**src/rtl/uart_pkg.sv**
```systemverilog
// Shared UART definitions: frame defaults and the receive state encoding.
// No timing of its own; constants only.
package uart_pkg;

  localparam int OVERSAMPLE_DEF = 16;
  localparam int DATA_BITS_DEF  = 8;

  typedef enum logic [2:0] {
    RX_IDLE,
    RX_START,
    RX_DATA,
    RX_STOP,
    RX_BREAK
  } rx_state_t;

endpackage

```
**src/rtl/sync2.sv**
```systemverilog
// Two-flop synchroniser for an asynchronous level input; 2 clk latency.
// No backpressure; reset value selectable so idle-high lines stay quiet.
module sync2 #(
  parameter logic RST_VAL = 1'b1
) (
  input  logic clk,
  input  logic reset,
  input  logic d,
  output logic q
);

  logic meta;

  always_ff @(posedge clk) begin
    if (reset) begin
      meta <= RST_VAL;
      q    <= RST_VAL;
    end else begin
      meta <= d;
      q    <= meta;
    end
  end

endmodule

```
**src/rtl/uart_rx_ctrl.sv**
```systemverilog
// UART receive bit timing: start detect, mid-bit sampling, stop check; outputs registered.
// First shift ~2 sync clks + 1.5 bit periods after the start edge; no backpressure (rx_sipo always accepts).
module uart_rx_ctrl
  import uart_pkg::*;
#(
  parameter int OVERSAMPLE = OVERSAMPLE_DEF,
  parameter int DATA_BITS  = DATA_BITS_DEF
) (
  input  logic clk,
  input  logic reset,
  input  logic rx_line,
  input  logic baud_tick,
  output logic rx_bit,
  output logic shift,
  output logic frame_done,
  output logic framing_err,
  output logic busy
);

  localparam int TW = $clog2(OVERSAMPLE);
  localparam int BW = $clog2(DATA_BITS + 1);

  localparam logic [TW-1:0] T_MID  = TW'(OVERSAMPLE / 2 - 1);
  localparam logic [TW-1:0] T_END  = TW'(OVERSAMPLE - 1);
  localparam logic [BW-1:0] B_LAST = BW'(DATA_BITS - 1);

  logic rx_s;

  rx_state_t     state, state_nxt;
  logic [TW-1:0] tick_cnt, tick_nxt;
  logic [BW-1:0] bit_cnt, bit_nxt;
  logic          rx_bit_nxt, shift_nxt, done_nxt, err_nxt, busy_nxt;

  sync2 #(.RST_VAL(1'b1)) u_sync (
    .clk   (clk),
    .reset (reset),
    .d     (rx_line),
    .q     (rx_s)
  );

  always_ff @(posedge clk) begin
    if (reset) begin
      state       <= RX_IDLE;
      tick_cnt    <= '0;
      bit_cnt     <= '0;
      rx_bit      <= 1'b1;
      shift       <= 1'b0;
      frame_done  <= 1'b0;
      framing_err <= 1'b0;
      busy        <= 1'b0;
    end else begin
      state       <= state_nxt;
      tick_cnt    <= tick_nxt;
      bit_cnt     <= bit_nxt;
      rx_bit      <= rx_bit_nxt;
      shift       <= shift_nxt;
      frame_done  <= done_nxt;
      framing_err <= err_nxt;
      busy        <= busy_nxt;
    end
  end

  always_comb begin
    state_nxt  = state;
    tick_nxt   = tick_cnt;
    bit_nxt    = bit_cnt;
    rx_bit_nxt = rx_bit;
    shift_nxt  = 1'b0;
    done_nxt   = 1'b0;
    err_nxt    = 1'b0;

    unique case (state)
      RX_IDLE: begin
        if (baud_tick && !rx_s) begin
          state_nxt = RX_START;
          tick_nxt  = '0;
        end
      end

      // Re-check the line half a bit in; a high here was only a glitch.
      RX_START: begin
        if (baud_tick) begin
          if (tick_cnt == T_MID) begin
            tick_nxt = '0;
            if (!rx_s) begin
              state_nxt = RX_DATA;
              bit_nxt   = '0;
            end else begin
              state_nxt = RX_IDLE;
            end
          end else begin
            tick_nxt = tick_cnt + 1'b1;
          end
        end
      end

      RX_DATA: begin
        if (baud_tick) begin
          if (tick_cnt == T_END) begin
            tick_nxt   = '0;
            bit_nxt    = bit_cnt + 1'b1;
            rx_bit_nxt = rx_s;
            shift_nxt  = 1'b1;
            if (bit_cnt == B_LAST) state_nxt = RX_STOP;
          end else begin
            tick_nxt = tick_cnt + 1'b1;
          end
        end
      end

      RX_STOP: begin
        if (baud_tick) begin
          if (tick_cnt == T_END) begin
            tick_nxt = '0;
            if (rx_s) begin
              done_nxt  = 1'b1;
              state_nxt = RX_IDLE;
            end else begin
              err_nxt   = 1'b1;
              state_nxt = RX_BREAK;
            end
          end else begin
            tick_nxt = tick_cnt + 1'b1;
          end
        end
      end

      // Line held low past the stop bit: wait for it to go idle, tick or not.
      RX_BREAK: begin
        if (rx_s) state_nxt = RX_IDLE;
      end

      default: state_nxt = RX_IDLE;
    endcase

    busy_nxt = (state_nxt != RX_IDLE);
  end

endmodule

```
**config.mk**
```make
export PLATFORM = asap7
export DESIGN_NAME = uart_rx_ctrl
export DESIGN_NICKNAME = d
export VERILOG_FILES = /design/src/rtl/uart_pkg.sv /design/src/rtl/sync2.sv /design/src/rtl/uart_rx_ctrl.sv
export SDC_FILE = /design/constraint.sdc
export NUM_CORES = 1
export LEC_CHECK = 0
export ABC_AREA = 1
export BUFFER_PORTS_ARGS = -buffer_cell BUFx2_ASAP7_75t_R
export CAP_MARGIN = 20
export CORE_MARGIN = 2.5
export CORE_UTILIZATION = 55
export CORNER = WC
export CTS_BUF_LIST = BUFx2_ASAP7_75t_R
export CTS_CLUSTER_SIZE = 25
export DETAILED_ROUTE_END_ITERATION = 12
export PLACE_DENSITY = 0.78
export SLEW_MARGIN = 0
export SYNTH_ARGS = -nofsm -noshare
export SYNTH_HDL_FRONTEND = slang
export SYNTH_SLANG_ARGS = --single-unit
```
**constraint.sdc**
```tcl
# times in ps, capacitances in fF
create_clock -name clk -period 340 [get_ports clk]
set_input_delay 68 -clock clk [delete_from_list [all_inputs] [get_ports clk]]
set_output_delay 68 -clock clk [all_outputs]
set_load 2 [all_outputs]
```
**asap7_excerpts/config.mk**
```make
# Excerpt of asap7/config.mk
# A value set with ?= is a default, which the design's own settings replace.
export DONT_USE_CELLS          = *x1p*_ASAP7* *xp*_ASAP7*
export DONT_USE_CELLS          += SDF* ICG*
export MIN_ROUTING_LAYER       ?= M2
export MIN_CLK_ROUTING_LAYER   ?= M4
export MAX_ROUTING_LAYER       ?= M7
```
**asap7_excerpts/tech.lef**
```lef
# Excerpt of asap7/lef/asap7_tech_1x_201209.lef
LAYER M1
  TYPE ROUTING ;
  DIRECTION VERTICAL ;
  PITCH 0.036 ;
  WIDTH 0.018 ;
END M1
LAYER M2
  TYPE ROUTING ;
  DIRECTION HORIZONTAL ;
  WIDTH 0.018 ;
  PITCH 0.045 0.036 ;
END M2
LAYER M3
  TYPE ROUTING ;
  DIRECTION VERTICAL ;
  PITCH 0.036 ;
  WIDTH 0.018 ;
END M3
LAYER M4
  TYPE ROUTING ;
  DIRECTION HORIZONTAL ;
  PITCH 0.048 ;
  WIDTH 0.024 ;
END M4
LAYER M5
  TYPE ROUTING ;
  DIRECTION VERTICAL ;
  PITCH 0.048 ;
  WIDTH 0.024 ;
END M5
LAYER M6
  TYPE ROUTING ;
  DIRECTION HORIZONTAL ;
  PITCH 0.064 ;
  WIDTH 0.032 ;
END M6
LAYER M7
  TYPE ROUTING ;
  DIRECTION VERTICAL ;
  PITCH 0.064 ;
  WIDTH 0.032 ;
  TYPE ROUTING ;
  DIRECTION VERTICAL ;
END M7
# Excerpt of asap7/lef/asap7sc7p5t_28_R_1x_220121a.lef
SITE asap7sc7p5t
  CLASS CORE ;
  SIZE 0.054 BY 0.270 ;
END asap7sc7p5t
```
**asap7_excerpts/setRC.tcl**
```tcl
# Excerpt of asap7/setRC.tcl
# Resistance in kohm and capacitance in fF, per um of wire. Final timing uses extracted values instead.
set_layer_rc -layer M2 -resistance 4.62311E-02 -capacitance 1.84542E-01
set_layer_rc -layer M3 -resistance 3.63251E-02 -capacitance 1.53955E-01
set_layer_rc -layer M4 -resistance 2.03083E-02 -capacitance 1.89434E-01
set_layer_rc -layer M5 -resistance 1.93005E-02 -capacitance 1.71593E-01
set_layer_rc -layer M6 -resistance 1.18619E-02 -capacitance 1.76146E-01
set_layer_rc -layer M7 -resistance 1.25311E-02 -capacitance 1.47030E-01
set_wire_rc -signal -resistance 3.23151E-02 -capacitance 1.73323E-01
set_wire_rc -clock -resistance 5.13971E-02 -capacitance 1.44549E-01
```
**asap7_excerpts/cells.lib**
```liberty
/* An excerpt, not the whole library; the values are those that the flow read. Cells: for some kinds
   of gate, the type with the most total area after synthesis (run 1). Some cells of the worst setup
   path after synthesis (run 1) are included. Delay tables are given for some arcs of that path, cut
   to the rows and columns near its slews and loads. The other tables are samples, cut to their
   first index points. Units and nominal conditions, the same in each file, are given once. Other
   cells, attributes and tables are omitted. */
/* asap7/lib/NLDM/asap7sc7p5t_AO_RVT_SS_nldm_211120.lib.gz */
library (asap7sc7p5t_AO_RVT_SS_nldm_211120) {
  delay_model : table_lookup;
  capacitive_load_unit (1,ff);
  leakage_power_unit : "1pW";
  time_unit : "1ps";
  voltage_unit : "1V";
  nom_temperature : 100;
  nom_voltage : 0.63;
  operating_conditions (PVT_0P63V_100C) {
    process : 1;
    temperature : 100;
    voltage : 0.63;
  }
  lu_table_template (delay_template_7x7_x1) {
    variable_1 : input_net_transition;
    variable_2 : total_output_net_capacitance;
  }
  power_lut_template (power_template_7x7_x1) {
    variable_1 : input_transition_time;
    variable_2 : total_output_net_capacitance;
  }
  cell (AOI21x1_ASAP7_75t_R) {
    area : 0.11664;
    leakage_power () {
      value : 1808.77;
    }
    pin (Y) {
      direction : output;
      function : "(!A1 * !B) + (!A2 * !B)";
      timing () {
        related_pin : "A2";
        timing_sense : negative_unate;
        timing_type : combinational;
        cell_rise (delay_template_7x7_x1) {
          index_1 ("10, 20, 40");
          index_2 ("2.88, 5.76");
          values ( \
            "30.0598, 48.3105", \
            "32.6812, 50.951", \
            "37.7186, 55.9967" \
          );
        }
      }
      internal_power () {
        related_pin : "B";
        when : "(!A1 * !A2)";
        rise_power (power_template_7x7_x1) {
          index_1 ("5, 10");
          index_2 ("0.36, 0.72");
          values ( \
            "0.200652, 0.203109", \
            "0.197194, 0.198497" \
          );
        }
      }
    }
    pin (A1) {
      direction : input;
      capacitance : 1.02945;
    }
    pin (A2) {
      direction : input;
      capacitance : 0.885352;
    }
    pin (B) {
      direction : input;
      capacitance : 1.06635;
    }
  }
}
/* asap7/lib/NLDM/asap7sc7p5t_INVBUF_RVT_SS_nldm_220122.lib.gz */
library (asap7sc7p5t_INVBUF_RVT_SS_nldm_211120) {
  lu_table_template (delay_template_7x7_x1) {
    variable_1 : input_net_transition;
    variable_2 : total_output_net_capacitance;
  }
  cell (INVx1_ASAP7_75t_R) {
    area : 0.04374;
    pin (Y) {
      direction : output;
      function : "!A";
      timing () {
        related_pin : "A";
        timing_sense : negative_unate;
        timing_type : combinational;
        cell_fall (delay_template_7x7_x1) {
          index_1 ("40, 80");
          index_2 ("1.44, 2.88");
          values ( \
            "23.5335, 31.9242", \
            "32.2549, 44.0278" \
          );
        }
      }
    }
    pin (A) {
      direction : input;
      capacitance : 0.578766;
    }
  }
}
/* asap7/lib/NLDM/asap7sc7p5t_OA_RVT_SS_nldm_211120.lib.gz */
library (asap7sc7p5t_OA_RVT_SS_nldm_211120) {
  lu_table_template (delay_template_7x7_x1) {
    variable_1 : input_net_transition;
    variable_2 : total_output_net_capacitance;
  }
  cell (OA21x2_ASAP7_75t_R) {
    area : 0.10206;
    pin (Y) {
      direction : output;
      function : "(A1 * B) + (A2 * B)";
      timing () {
        related_pin : "A1";
        timing_sense : positive_unate;
        timing_type : combinational;
        cell_rise (delay_template_7x7_x1) {
          index_1 ("10, 20, 40");
          index_2 ("1.44, 2.88");
          values ( \
            "31.7284, 37.5386", \
            "35.1807, 40.9632", \
            "41.7221, 47.4843" \
          );
        }
      }
    }
    pin (A1) {
      direction : input;
      capacitance : 0.513005;
    }
    pin (A2) {
      direction : input;
      capacitance : 0.542924;
    }
    pin (B) {
      direction : input;
      capacitance : 0.531608;
    }
  }
}
/* asap7/lib/NLDM/asap7sc7p5t_SEQ_RVT_SS_nldm_220123.lib */
library (asap7sc7p5t_SEQ_RVT_SS_nldm_220123) {
  lu_table_template (delay_template_7x7) {
    variable_1 : input_net_transition;
    variable_2 : total_output_net_capacitance;
  }
  power_lut_template (passive_power_template_7x1) {
    variable_1 : input_transition_time;
  }
  cell (DFFHQNx1_ASAP7_75t_R) {
    area : 0.2916;
    leakage_power () {
      value : 3148.24;
    }
    pin (QN) {
      direction : output;
      function : "IQN";
      timing () {
        related_pin : "CLK";
        timing_sense : non_unate;
        timing_type : rising_edge;
        cell_rise (delay_template_7x7) {
          index_1 ("5, 10");
          index_2 ("2.88, 5.76");
          values ( \
            "89.0468, 110.158", \
            "90.8545, 111.962" \
          );
        }
      }
    }
    pin (CLK) {
      direction : input;
      capacitance : 0.446638;
      internal_power () {
        when : "(!D * !QN)";
        fall_power (passive_power_template_7x1) {
          index_1 ("5, 10, 20");
          values ( \
            "0.451302, 0.449199, 0.445102" \
          );
        }
      }
    }
    pin (D) {
      direction : input;
      capacitance : 0.524726;
    }
    ff (IQN,IQNN) {
      clocked_on : "CLK";
      next_state : "!D";
    }
  }
}
/* asap7/lib/NLDM/asap7sc7p5t_SIMPLE_RVT_SS_nldm_211120.lib.gz */
library (asap7sc7p5t_SIMPLE_RVT_SS_nldm_211120) {
  lu_table_template (delay_template_7x7_x1) {
    variable_1 : input_net_transition;
    variable_2 : total_output_net_capacitance;
  }
  cell (NAND2x1_ASAP7_75t_R) {
    area : 0.08748;
    leakage_power () {
      value : 1019.9;
    }
    pin (Y) {
      direction : output;
      function : "(!A) + (!B)";
      timing () {
        related_pin : "A";
        timing_sense : negative_unate;
        timing_type : combinational;
        cell_rise (delay_template_7x7_x1) {
          index_1 ("20, 40, 80");
          index_2 ("0.72, 1.44");
          values ( \
            "20.3222, 25.1208", \
            "27.0473, 32.5429", \
            "36.5192, 44.0199" \
          );
        }
      }
      timing () {
        related_pin : "B";
        timing_sense : negative_unate;
        timing_type : combinational;
        cell_rise (delay_template_7x7_x1) {
          index_1 ("20, 40, 80");
          index_2 ("1.44, 2.88");
          values ( \
            "22.3197, 31.8669", \
            "29.3877, 39.2225", \
            "39.3122, 52.6255" \
          );
        }
      }
    }
    pin (A) {
      direction : input;
      capacitance : 0.924899;
    }
    pin (B) {
      direction : input;
      capacitance : 0.924444;
    }
  }
  cell (NOR2x1_ASAP7_75t_R) {
    area : 0.08748;
    leakage_power () {
      value : 1352.53;
    }
    pin (Y) {
      direction : output;
      function : "(!A * !B)";
      timing () {
        related_pin : "A";
        timing_sense : negative_unate;
        timing_type : combinational;
        cell_fall (delay_template_7x7_x1) {
          index_1 ("20, 40, 80");
          index_2 ("0.72, 1.44");
          values ( \
            "17.4058, 21.118", \
            "23.6587, 28.3449", \
            "32.5823, 38.8807" \
          );
        }
      }
    }
    pin (A) {
      direction : input;
      capacitance : 0.940205;
    }
    pin (B) {
      direction : input;
      capacitance : 0.955654;
    }
  }
}
```
==> Word-level counts from Yosys, hierarchy flattened <==
Index checks and enable logic that the tools add are counted.
{ "totals": {"register_bits": 18, "inputBits": 4} }
{ "op_classes": {"add_sub_neg": 2, "eq_ne": 14, "mux": 27, "bitwise": 4, "n_reduce_logical": 12} }
{ "op_table": {"columns": ["op", "count"], "rows": [
  ["$mux W4", 10],
  ["$mux W3", 10],
  ["$pmux W3 S5", 1],
  ["$ne A2 B2 Y1 const B", 6],
  ["$pmux W4 S3", 1],
  ["$add A4 B1 Y4 const B", 2],
  ["$eq A4 B3 Y1 const B", 2],
  ["$pmux W4 S2", 1],
  ["$eq A3 B2 Y1 const B", 2],
  ["$reduce_and A6 Y1", 1],
  ["$reduce_bool A3 Y1", 2],
  ["$eq A4 B4 Y1 const B", 1],
  ["$not A1 Y1", 4],
  ["$reduce_and A4 Y1", 1],
  ["$reduce_or A4 Y1", 1],
  ["$eq A3 B1 Y1 const B", 1],
  ["$eq A3 B3 Y1 const B", 1],
  ["$logic_not A3 Y1", 1],
  ["$mux W1", 3],
  ["$reduce_and A3 Y1", 1],
  ["$reduce_or A3 Y1", 1],
  ["$mux W2", 1],
  ["$ne A2 B1 Y1 const B", 1],
  ["$reduce_bool A2 Y1", 1],
  ["3 further kinds", 3]
]} }

==> Longest topological paths before layout <==
Gate-level depths: netlist (run 1).
{ "depth": {"word_depth": 6, "mapped_depth": 8, "depth_no_buf": 7} }

==> Modules after synthesis <==
Synthesis (run 1) repeated with hierarchy kept, for this count alone.
{ "hier_totals": {"hier_cells": 131, "hier_area_um2": 17.029} }
{ "by_module_without_submodules": {"columns": ["mod", "n_inst", "cells_per_inst", "area_per_inst_um2", "seq_area_each_um2"], "rows": [
  ["uart_rx_ctrl", 1, 124, 16.009, 4.666],
  ["sync2", 1, 7, 1.021, 0.583]
]} }

==> Worst setup path after synthesis (run 1) <==
OpenSTA, ideal clock, no wires.
{ "synth_path": {"path_kind": "register -> register", "start": "register tick_cnt[2]", "end": "register bit_cnt[0]", "t_arrival_ps": 309.7, "required_ps": 311.5, "setup_slack_ps": 1.8, "path_stages_with_launch": 8, "period_less_slack_ps": 338.2, "path_cell_list": "DFFHQNx1 -> INVx1 -> NAND2x1 -> NOR2x1 -> AOI21x1 -> INVx3 -> NAND2x1 -> OA21x2"} }
{ "synth_via": {"elab_chain_cells": 3, "word_cells_on_any_way": 5, "cone_classes": "4 x eq/ne; 1 x reduce/logical"} }
{ "synth_rtl": {"columns": ["element", "line_no", "rtl"], "rows": [
  ["start: declaration", "uart_rx_ctrl.sv:30", "logic [TW-1:0] tick_cnt, tick_nxt;"],
  ["start signal: assignment", "uart_rx_ctrl.sv:53", "tick_cnt <= tick_nxt;"],
  ["$eq A4 B4 Y1 / $eq A4 B3 Y1 (equally long branches)", "uart_rx_ctrl.sv:99, uart_rx_ctrl.sv:83", null],
  ["$ne A2 B2 Y1 (no source line)", null, null],
  ["$reduce_and A6 Y1 (no source line) (*)", null, null],
  ["end signal: assignment", "uart_rx_ctrl.sv:54", "bit_cnt <= bit_nxt;"],
  ["end: declaration", "uart_rx_ctrl.sv:31", "logic [BW-1:0] bit_cnt, bit_nxt;"]
]} }
Mark *: on every way between the ends. The rest lies on a longest branch, timed or not.
A chain may end at the register's enable or synchronous reset.

==> Final worst setup path (run 1) <==
{ "layout_path": {"start": "register tick_cnt[1]", "end": "register bit_cnt[0]"} }
Same word-level chain as after synthesis.

==> The excerpt's cells in the synthesized netlist (run 1) <==
{ "synth_cells_by_type": {"columns": ["lib_cell", "count", "area_um2"], "rows": [
  ["DFFHQNx1", 18, 5.249],
  ["AOI21x1", 10, 1.166],
  ["NAND2x1", 13, 1.137],
  ["NOR2x1", 13, 1.137],
  ["INVx1", 21, 0.919],
  ["OA21x2", 6, 0.612],
  ["other types (22)", 52, 7.246],
  ["all cells", 133, 17.467]
]} }

==> Slew, load and delay along the worst setup path after synthesis (run 1) <==
OpenSTA, ideal clock, no wires.
{ "synth_launch": {"path_kind": "register -> register", "launch_clk_at_ps": 0.0} }
{ "synth_path_arcs": {"columns": ["lib_cell", "arc", "edges", "in_slew_ps", "fanout", "load_fF", "cell_delay_ps"], "rows": [
  ["DFFHQNx1", "CLK to QN", "rise to rise", 0.0, 4, 2.94, 87.7],
  ["INVx1", "A to Y", "rise to fall", 59.6, 2, 1.82, 30.4],
  ["NAND2x1", "B to Y", "fall to rise", 32.3, 2, 2.08, 31.0],
  ["NOR2x1", "A to Y", "rise to fall", 49.8, 1, 0.88, 27.0],
  ["AOI21x1", "A2 to Y", "fall to rise", 25.6, 4, 4.73, 45.8],
  ["INVx3", "A to Y", "rise to fall", 81.3, 4, 4.27, 31.2],
  ["NAND2x1", "A to Y", "fall to rise", 33.4, 1, 0.51, 23.3],
  ["OA21x2", "A1 to Y", "rise to rise", 25.7, 1, 0.52, 33.4]
]} }
{ "synth_path_end": {"t_arrival_ps": 309.7, "required_ps": 311.5, "setup_slack_ps": 1.8} }

==> flow_summary.ini, run 1 <==
[status]
outcome = completed

[timing]
layout_setup_ws_ps = 9.14
period_minus_slack_ps = 331
skew_ps = 5.21
slew_headroom_pct = 69.9
clock.fmax_mhz = 3020
worst_pin_slew_ps = 96.4
final_hold_viol_count = 0
finalCritPeriodShare_pct = 97.3
rsz0062_at_grt = yes
fin_tns_setup_ps = 0
setup_viol = 0
slew_viol_final = 0

[clock_network]
htree_levels = 1
path_clk_slew_ps = 44
clock_latency_ps = 64
cts_setup_buffers = 0
cts_hold_buf = 0
cts_root_buffer = BUFx2
clock-sinks = 18
cts_resized = 0
cts_buffer_depth = 2
cts_made_buffers = 3
cts_tree = done

[yosys]
syn-num-nets = 137
yosysUniqueCellTypes = 28
ys_warn_count = 1
synth-adder-area-share_pct = 0
netlist_instances = 133
synthesis.area_um2 = 17.5
synth_xor_area_share_pct = 0.918
synth_comb_area_leader = simple AND/OR/NAND/NOR gates
ys_ff_latch = 18
seq_area_frac_synth_pct = 30.1
synth-simple-area-share_pct = 34.5
avgSynthCellArea_um2 = 0.131
synth_compound_area_share_pct = 20.4

[place]
placement.io_buffers = 8
place_area_um2 = 19.2
place.gp.congestion = 0.467
dp.final_hpwl_um = 215
pre_cts_ws_ps = 12.4
dp_cells = 188

[grt]
grt_start_max_net_pins = 10
gr-usage-m4_pct = 1.11
first_global_vias = 992
grt_overflow = 0
grt_use_m2_pct = 6.46
gr-usage-m3_pct = 5.72
grt_pass1_wl_um = 434
top_usage_layer = M2
grt_usage_pct = 2.96

[flow_run]
drv_cap = 0

[setup_path]
cp.required_ps = 386
path_cells = NOR2x2 -> AND2x2 -> NOR2x1 -> NOR2x1 -> NAND2x1 -> OA21x2
cp_slowest_cell = DFFHQNx1
cpPeakStageDelay_ps = 99
end_kind = flop
arrival_ps = 377
cp-start-kind = flop
crit_path_frequent_cell = NOR2x1
crit_type = reg2reg
cp_max_fo = 5
path_delay_family = simple AND/OR/NAND/NOR gates
critPathBufInv = 0

[detailed_routing]
drc = 0
num_vias = 1021
detail_route.wl_per_cell_um = 1.28
drt_wl_total_um = 245
drt_iter0_markers = 9
postRouteAntennaNets = 0
viasPerCell = 5.35
drtPass1Iterations = 2

[floorplan]
chipWidth_um = 10.6
pin_count = 9
fp-row-count = 20
initial_utilization_pct = 58.2
dieArea_um2 = 113
die_y_um = 10.6
core-area_um2 = 30.0

[layout]
antenna_cells = 0
final_cell_area_um2 = 19.4
stdcell_count = 191
layout.nets = 157
area_growth_pct = 11.4
drive_gt1_share_pct = 33.1

[pwr]
ir_worst_vdd_uv = 3320
totalPowerFinal_uw = 78.3
power.density_nw_per_um2 = 4020
cellLeakagePower_uw = 0.245

[min_path]
hold_path.class = in2reg
sequential cells by signal, indices dropped and copies added, names as in the netlist:
register     cells
state            3
bit_cnt          4
u_sync.meta      1
tick_cnt         4
shift            1
busy             1
framing_err      1
rx_bit           1
u_sync.q         1
frame_done       1
report_power, final:
part	switching (uW)	leakage, uW	internal, uW
combinational	4.79	0.194	2.57
sequential	0.387	0.0477	49.4
clock	13.7	0.00283	7.14
final timing paths:
check / cells past startpoint / to / startpoint / slack (ps)
worst max-delay path: 6 / bit_cnt[0]$_SDFFE_PP0P_ / tick_cnt[1]$_SDFFE_PP0P_ / 9
worst max register to register: 6 / bit_cnt[0]$_SDFFE_PP0P_ / tick_cnt[1]$_SDFFE_PP0P_ / 9
worst min register to register: 1 / u_sync.q$_SDFF_PP1_ / u_sync.meta$_SDFF_PP1_ / 68
worst min-delay path: 2 / u_sync.meta$_SDFF_PP1_ / rx_line / 32
synthesized netlist by cell type:
cell type	count	area [um^2]
AND2x2	5	0.437
BUFx6f	1	0.146
INVx6	2	0.233
INVx1	21	0.919
AND3x4	1	0.204
AO21x1	5	0.437
NAND3x2	3	0.875
INVx3	2	0.146
OAI21x1	7	0.816
AND3x1	1	0.0875
OR2x2	1	0.0875
AOI21x1	10	1.17
NAND2x1	13	1.14
OR3x1	1	0.0875
AOI211x1	3	0.525
AND4x1	1	0.102
NOR2x1	13	1.14
NOR3x1	2	0.321
NAND2x2	2	0.292
NAND3x1	6	0.962
XNOR2x2	1	0.160
INVx2	1	0.0583
BUFx3	1	0.0875
DFFHQNx1	18	5.25
INVx5	1	0.102
BUFx12f	3	0.787
NOR2x2	2	0.292
OA21x2	6	0.612
through the flow:
stage          util, %  hold slack (ps)
2_1_floorplan        -             67.2
3_3_place_gp      64.0             68.0
3_5_place_dp      64.0             68.4
4_1_cts           64.8             30.0
5_1_grt           64.8             27.1
6_report          64.8             32.4
metal layers:
metal,up-vias,routed length (um)
M1,450,-
M7,-,0
M5,0,7
M3,29,119
M4,7,15
M6,0,0
M2,535,102
kinds of logic (layout without fill, tap and decap cells):
| family | count (synthesis) | count (layout) |
|---|---|---|
| AOI/OAI and AO/OA | 31 | 31 |
| xor gates and xnor gates | 1 | 1 |
| buffers and inverters | 32 | 50 |
| DFF | 18 | 18 |
| and+or+nand+nor | 51 | 51 |
layout by cell type (no fill, tap or decap), drive strengths merged:
cell type	count
AOI21	10
AND3	2
OAI21	7
AO21	5
INV	27
AOI211	3
OA21	6
AND2	5
XNOR2	1
NOR2	15
NAND2	15
OR3	1
AND4	1
DFFHQN	18
OR2	1
BUF	23
NAND3	9
NOR3	2
layout make-up:
| class | instances | area (um^2) |
|---|---|---|
| Sequential cell | 18 | 5.25 |
| Multi-Input combinational cell | 83 | 9.74 |
| Fill cell | 164 | 10.6 |
| Inverter | 27 | 1.46 |
| Timing Repair Buffer | 20 | 1.62 |
| Tap cell | 40 | 1.17 |
| Clock buffer | 3 | 0.219 |
No activity file was read; power rests on OpenSTA's default activity.
==> inputs of run 2 (changes only) <==
Settings changed: CORE_UTILIZATION 55 to 45, PLACE_DENSITY 0.78 to 0.67.
==> flow_summary.ini, run 2 (same netlist as run 1, synthesis figures left out) <==
[layout]
drive_gt1_share_pct = 39.4
layout.nets = 160
final_common_cell = BUFx2
top_regs = bit_cnt x4, tick_cnt x4, state x3
final_cell_area_um2 = 20.2
final_cell_mix = BUFx2, INVx1, DFFHQNx1
area_growth_pct = 15.6
antenna_cells = 0

[clock_network]
cts_root_buffer = BUFx2
clock_latency_ps = 68
cts_made_buffers = 3
htree_levels = 1
clock-sinks = 18
cts_hold_buf = 0
cts_tree = done
path_clk_slew_ps = 51
cts_buffer_depth = 2

[floorplan]
chipWidth_um = 11.2
initial_utilization_pct = 47.8
fp-row-count = 22
dieArea_um2 = 126
pin_count = 9
die_y_um = 11.2
core-area_um2 = 36.6

[setup_path]
reg2reg_slack_ps = 11
cp.required_ps = 389
crit_type = reg2reg
cp_max_fo = 4
cp-start-kind = flop
rr_endpoint = bit_cnt[0]$_SDFFE_PP0P_
end_kind = flop
reg2reg_from = tick_cnt[2]$_SDFFE_PP0P_
reg2regPathDepth = 6
arrival_ps = 377

[place]
dp.final_hpwl_um = 213
place_area_um2 = 19.2
pre_cts_ws_ps = 3.16
place.gp.congestion = 0.460
placement.io_buffers = 8

[timing]
setup_viol = 0
layout_setup_ws_ps = 11.4
slew_headroom_pct = 71.4
slew_viol_final = 0
clock.fmax_mhz = 3040
period_minus_slack_ps = 329
finalCritPeriodShare_pct = 96.6
hold_ws_ps = 27.0
rsz0062_at_grt = yes
final_hold_viol_count = 0
worst_pin_slew_ps = 91.5
skew_ps = 5.73

[detailed_routing]
drtPass1Iterations = 5
num_vias = 1036
viasPerCell = 5.21
drt-m2-wl_um = 102
drc = 0
highest_layer = M5
dr_wl_m3_um = 123
wl_m4_um = 17
detail_route.wl_per_cell_um = 1.27
drt_iter0_markers = 22
drt_wl_total_um = 253
postRouteAntennaNets = 0

[min_path]
hold_path.class = in2reg
worst_hold_path.endpoint = u_sync.meta$_SDFF_PP1_
hp-start = rx_line
holdPathStages = 2

[grt]
grt_pass1_wl_um = 434
grt_usage_pct = 2.73
first_global_vias = 974
grt_overflow = 0
grt_start_max_net_pins = 11

[status]
outcome = completed

[pwr]
totalPowerFinal_uw = 81.1
cellLeakagePower_uw = 0.260
power.density_nw_per_um2 = 4020
ir_worst_vdd_uv = 1320

[flow_run]
drv_cap = 0
## run 2: cell count changes in the layout (fill, tap and decap cells not counted), sizes merged
| cell | delta |
|---|---|
| INV | +1 |
| BUF | +3 |
## run 2: final cells by class
type | count | area [um^2]
fillers | 196 | 16.4
multi-input cells | 83 | 10.0
flip-flops and latches | 18 | 5.25
repair buffers | 23 | 1.87
inverters | 27 | 1.49
well taps | 44 | 1.28
clock buffers | 3 | 0.219
clock inverters | 1 | 0.0583
## run 2: layer usage
metal,GRT usage [%],vias to the layer above
M7,0,-
M6,0,0
M5,1.12,0
M4,1.12,10
M3,5.23,40
M2,5.79,529
M1,-,457
## run 2: critical path, stage by stage (launching register included)
cell	delay, ps
DFFHQNx1	110
NOR2x1	44
AND2x2	49
NOR2x2	23
NOR2x2	30
NAND2x1	21
OA21x2	33
## run 2: power breakdown
part           total (uW)  internal (uW)  switching (uW)  leakage, uW
sequential           49.8           49.4           0.368       0.0477
combinational        7.62           2.62            4.79        0.209
clock                23.7           7.75            15.9      0.00354
## run 2: what timing repair did
item,in CTS,in global routing
pin swaps,0,6
gates resized for setup,0,8
setup endpoints to repair,3,6
setup buffers,3,2
## run 2: worst max path at each step
stage                                        start                       to  slack, ps  cells past startpoint
final                     tick_cnt[2]$_SDFFE_PP0P_  bit_cnt[0]$_SDFFE_PP0P_         11                      6
after CTS                 tick_cnt[2]$_SDFFE_PP0P_  bit_cnt[1]$_SDFFE_PP0P_          1                      7
after floorplan           tick_cnt[2]$_SDFFE_PP0P_  bit_cnt[0]$_SDFFE_PP0P_          2                      7
after global routing      tick_cnt[2]$_SDFFE_PP0P_  bit_cnt[0]$_SDFFE_PP0P_         -3                      6
after global placement    tick_cnt[2]$_SDFFE_PP0P_  bit_cnt[1]$_SDFFE_PP0P_         11                      7
after detailed placement  tick_cnt[2]$_SDFFE_PP0P_  bit_cnt[1]$_SDFFE_PP0P_          3                      7
## run 2: stage by stage
stage	setup TNS (ps)	cells	util [%]
floorplan	0	133	-
global placement	0	190	52.5
detailed placement	0	190	52.5
CTS	0	197	53.9
global route	-3.36	199	55.2
finish	0	199	55.2
==> inputs of run 3 (changes only) <==
==> constraint.sdc (replaced) <==
# times in ps, capacitances in fF
create_clock -name clk -period 340 [get_ports clk]
set_input_delay 34 -clock clk [delete_from_list [all_inputs] [get_ports clk]]
set_output_delay 34 -clock clk [all_outputs]
set_load 2 [all_outputs]
==> flow_summary.ini, run 3 (same netlist as run 1, synthesis figures left out) <==
[timing]
worst_pin_slew_ps = 93.2
layout_setup_ws_ps = 8.93
skew_ps = 5.70
setup_viol = 0
slew_viol_final = 0
final_hold_viol_count = 0
period_minus_slack_ps = 331
rsz0062_at_grt = yes
fin_tns_setup_ps = 0
finalCritPeriodShare_pct = 97.4
clock.fmax_mhz = 3020
slew_headroom_pct = 70.9

[grt]
top_usage_layer = M2
grt_use_m2_pct = 5.88
grt_start_max_net_pins = 11
grt_usage_pct = 2.86
grt_overflow = 0
grt_pass1_wl_um = 470
gr-usage-m4_pct = 1.19
gr-usage-m3_pct = 5.82
first_global_vias = 1053

[setup_path]
crit_path_frequent_cell = BUFx2
critPathBufInv = 2
end_kind = flop
cpPeakStageDelay_ps = 104
cp_max_fo = 3
rr_endpoint = tick_cnt[3]$_SDFFE_PP0P_
cp.required_ps = 385
reg2reg_from = state[2]$_SDFF_PP0_
crit_type = reg2reg
path_delay_family = flip-flops
cp-start-kind = flop
path_cells = BUFx2 -> NAND2x1 -> NOR2x1 -> BUFx2 -> OR3x1 -> AOI211x1
reg2regPathDepth = 6
reg2reg_slack_ps = 9
cp_slowest_cell = DFFHQNx1
arrival_ps = 376

[pwr]
ir_worst_vdd_uv = 1370
switching_share_pct = 25.7
intPower_uw = 60.0
cellLeakagePower_uw = 0.263
clock_power_share_pct = 28.7
switchingPower_uw = 20.8
power.density_nw_per_um2 = 3990
totalPowerFinal_uw = 81.1
pwr-share-seq_pct = 61.5
p_comb_share_pct = 9.8

[clock_network]
cts_buffer_depth = 2
clock_latency_ps = 67
clock-sinks = 18
htree_levels = 1
path_clk_slew_ps = 50
cts_root_buffer = BUFx2
cts_made_buffers = 3
cts_tree = done

[floorplan]
initial_utilization_pct = 47.8
fp-row-count = 22
dieArea_um2 = 126
chipWidth_um = 11.2
core-area_um2 = 36.6
die_y_um = 11.2
pin_count = 9

[min_path]
holdPathStages = 3
hp-start = rx_line
hold_path.class = in2reg
worst_hold_path.endpoint = u_sync.meta$_SDFF_PP1_

[place]
placement.io_buffers = 8
dp_cells = 190
dp.final_hpwl_um = 224
pre_cts_ws_ps = 0.0714
place.gp.congestion = 0.460

[layout]
top_regs = bit_cnt x4, tick_cnt x4, state x3
stdcell_count = 201
drive_gt1_share_pct = 39.5
final_common_cell = BUFx2
antenna_cells = 0
area_growth_pct = 16.4
postLayoutCoreUtil_pct = 55.6
final_cell_mix = BUFx2, INVx1, DFFHQNx1
layout.nets = 162

[detailed_routing]
drc = 0
drt_wl_total_um = 266
drt_iter0_markers = 22
drtPass1Iterations = 2
viasPerCell = 5.28
postRouteAntennaNets = 0
detail_route.wl_per_cell_um = 1.32
num_vias = 1062

[status]
outcome = completed

[flow_run]
drv_cap = 0
-- run 3: worst max path at each step --
stage                             startpoint                        to  slack (ps)  cells after the start
floorplan           tick_cnt[2]$_SDFFE_PP0P_   bit_cnt[0]$_SDFFE_PP0P_           2                      7
global placement    tick_cnt[2]$_SDFFE_PP0P_   bit_cnt[1]$_SDFFE_PP0P_          10                      7
detailed placement  tick_cnt[2]$_SDFFE_PP0P_   bit_cnt[1]$_SDFFE_PP0P_        0.07                      7
CTS                 tick_cnt[3]$_SDFFE_PP0P_   bit_cnt[0]$_SDFFE_PP0P_           1                      6
global route        tick_cnt[3]$_SDFFE_PP0P_   bit_cnt[0]$_SDFFE_PP0P_        -0.7                      6
finish                   state[2]$_SDFF_PP0_  tick_cnt[3]$_SDFFE_PP0P_           9                      6
-- run 3: stage by stage --
step	area [um^2]	hold WS (ps)
2_1_floorplan	17.5	50.4
3_3_place_gp	19.2	68.1
3_5_place_dp	19.2	69.6
4_1_cts	19.8	17.1
5_1_grt	20.3	14.2
6_report	20.3	19.7
-- run 3: area by class of cell --
class	count	area, um^2
fill	190	16.2
multi-input combinational	83	9.97
sequential	18	5.25
timing repair buffer	25	2.06
inverter	27	1.49
tap	44	1.28
clock buffer	3	0.219
clock inverter	1	0.0583
-- run 3: tightest hold or removal path: cells and delay by family --
family / cells / cell delay (ps)
simple gates: 1 / 32
buf+inv: 2 / 48
-- run 3: what timing repair did --
action	in CTS	in global routing
setup buffers	2	3
hold buffers	2	0
endpoints found under the setup margin	4	7
endpoints found under the hold margin	2	0
gates resized for setup	0	8
pin swaps	0	7
-- run 3: routing by layer --
metal / vias up / routed length (um) / part of all wire [%]
M7: - / 0 / 0
M3: 35 / 142 / 53
M1: 462 / - / -
M2: 557 / 100 / 38
M4: 8 / 16 / 6.0
M5: 0 / 6 / 2.3
M6: 0 / 0 / 0
-- run 3: power groups by stage --
stage | logic [uW] | clock network (uW) | registers [uW]
2_1_floorplan | 6.79 | 0 | 51.9
3_3_place_gp | 7.53 | 0 | 52.0
3_5_place_dp | 7.59 | 0 | 52.0
4_1_cts | 7.90 | 24.1 | 49.8
5_1_grt | 8.40 | 25.9 | 49.9
6_report | 7.94 | 23.3 | 49.8
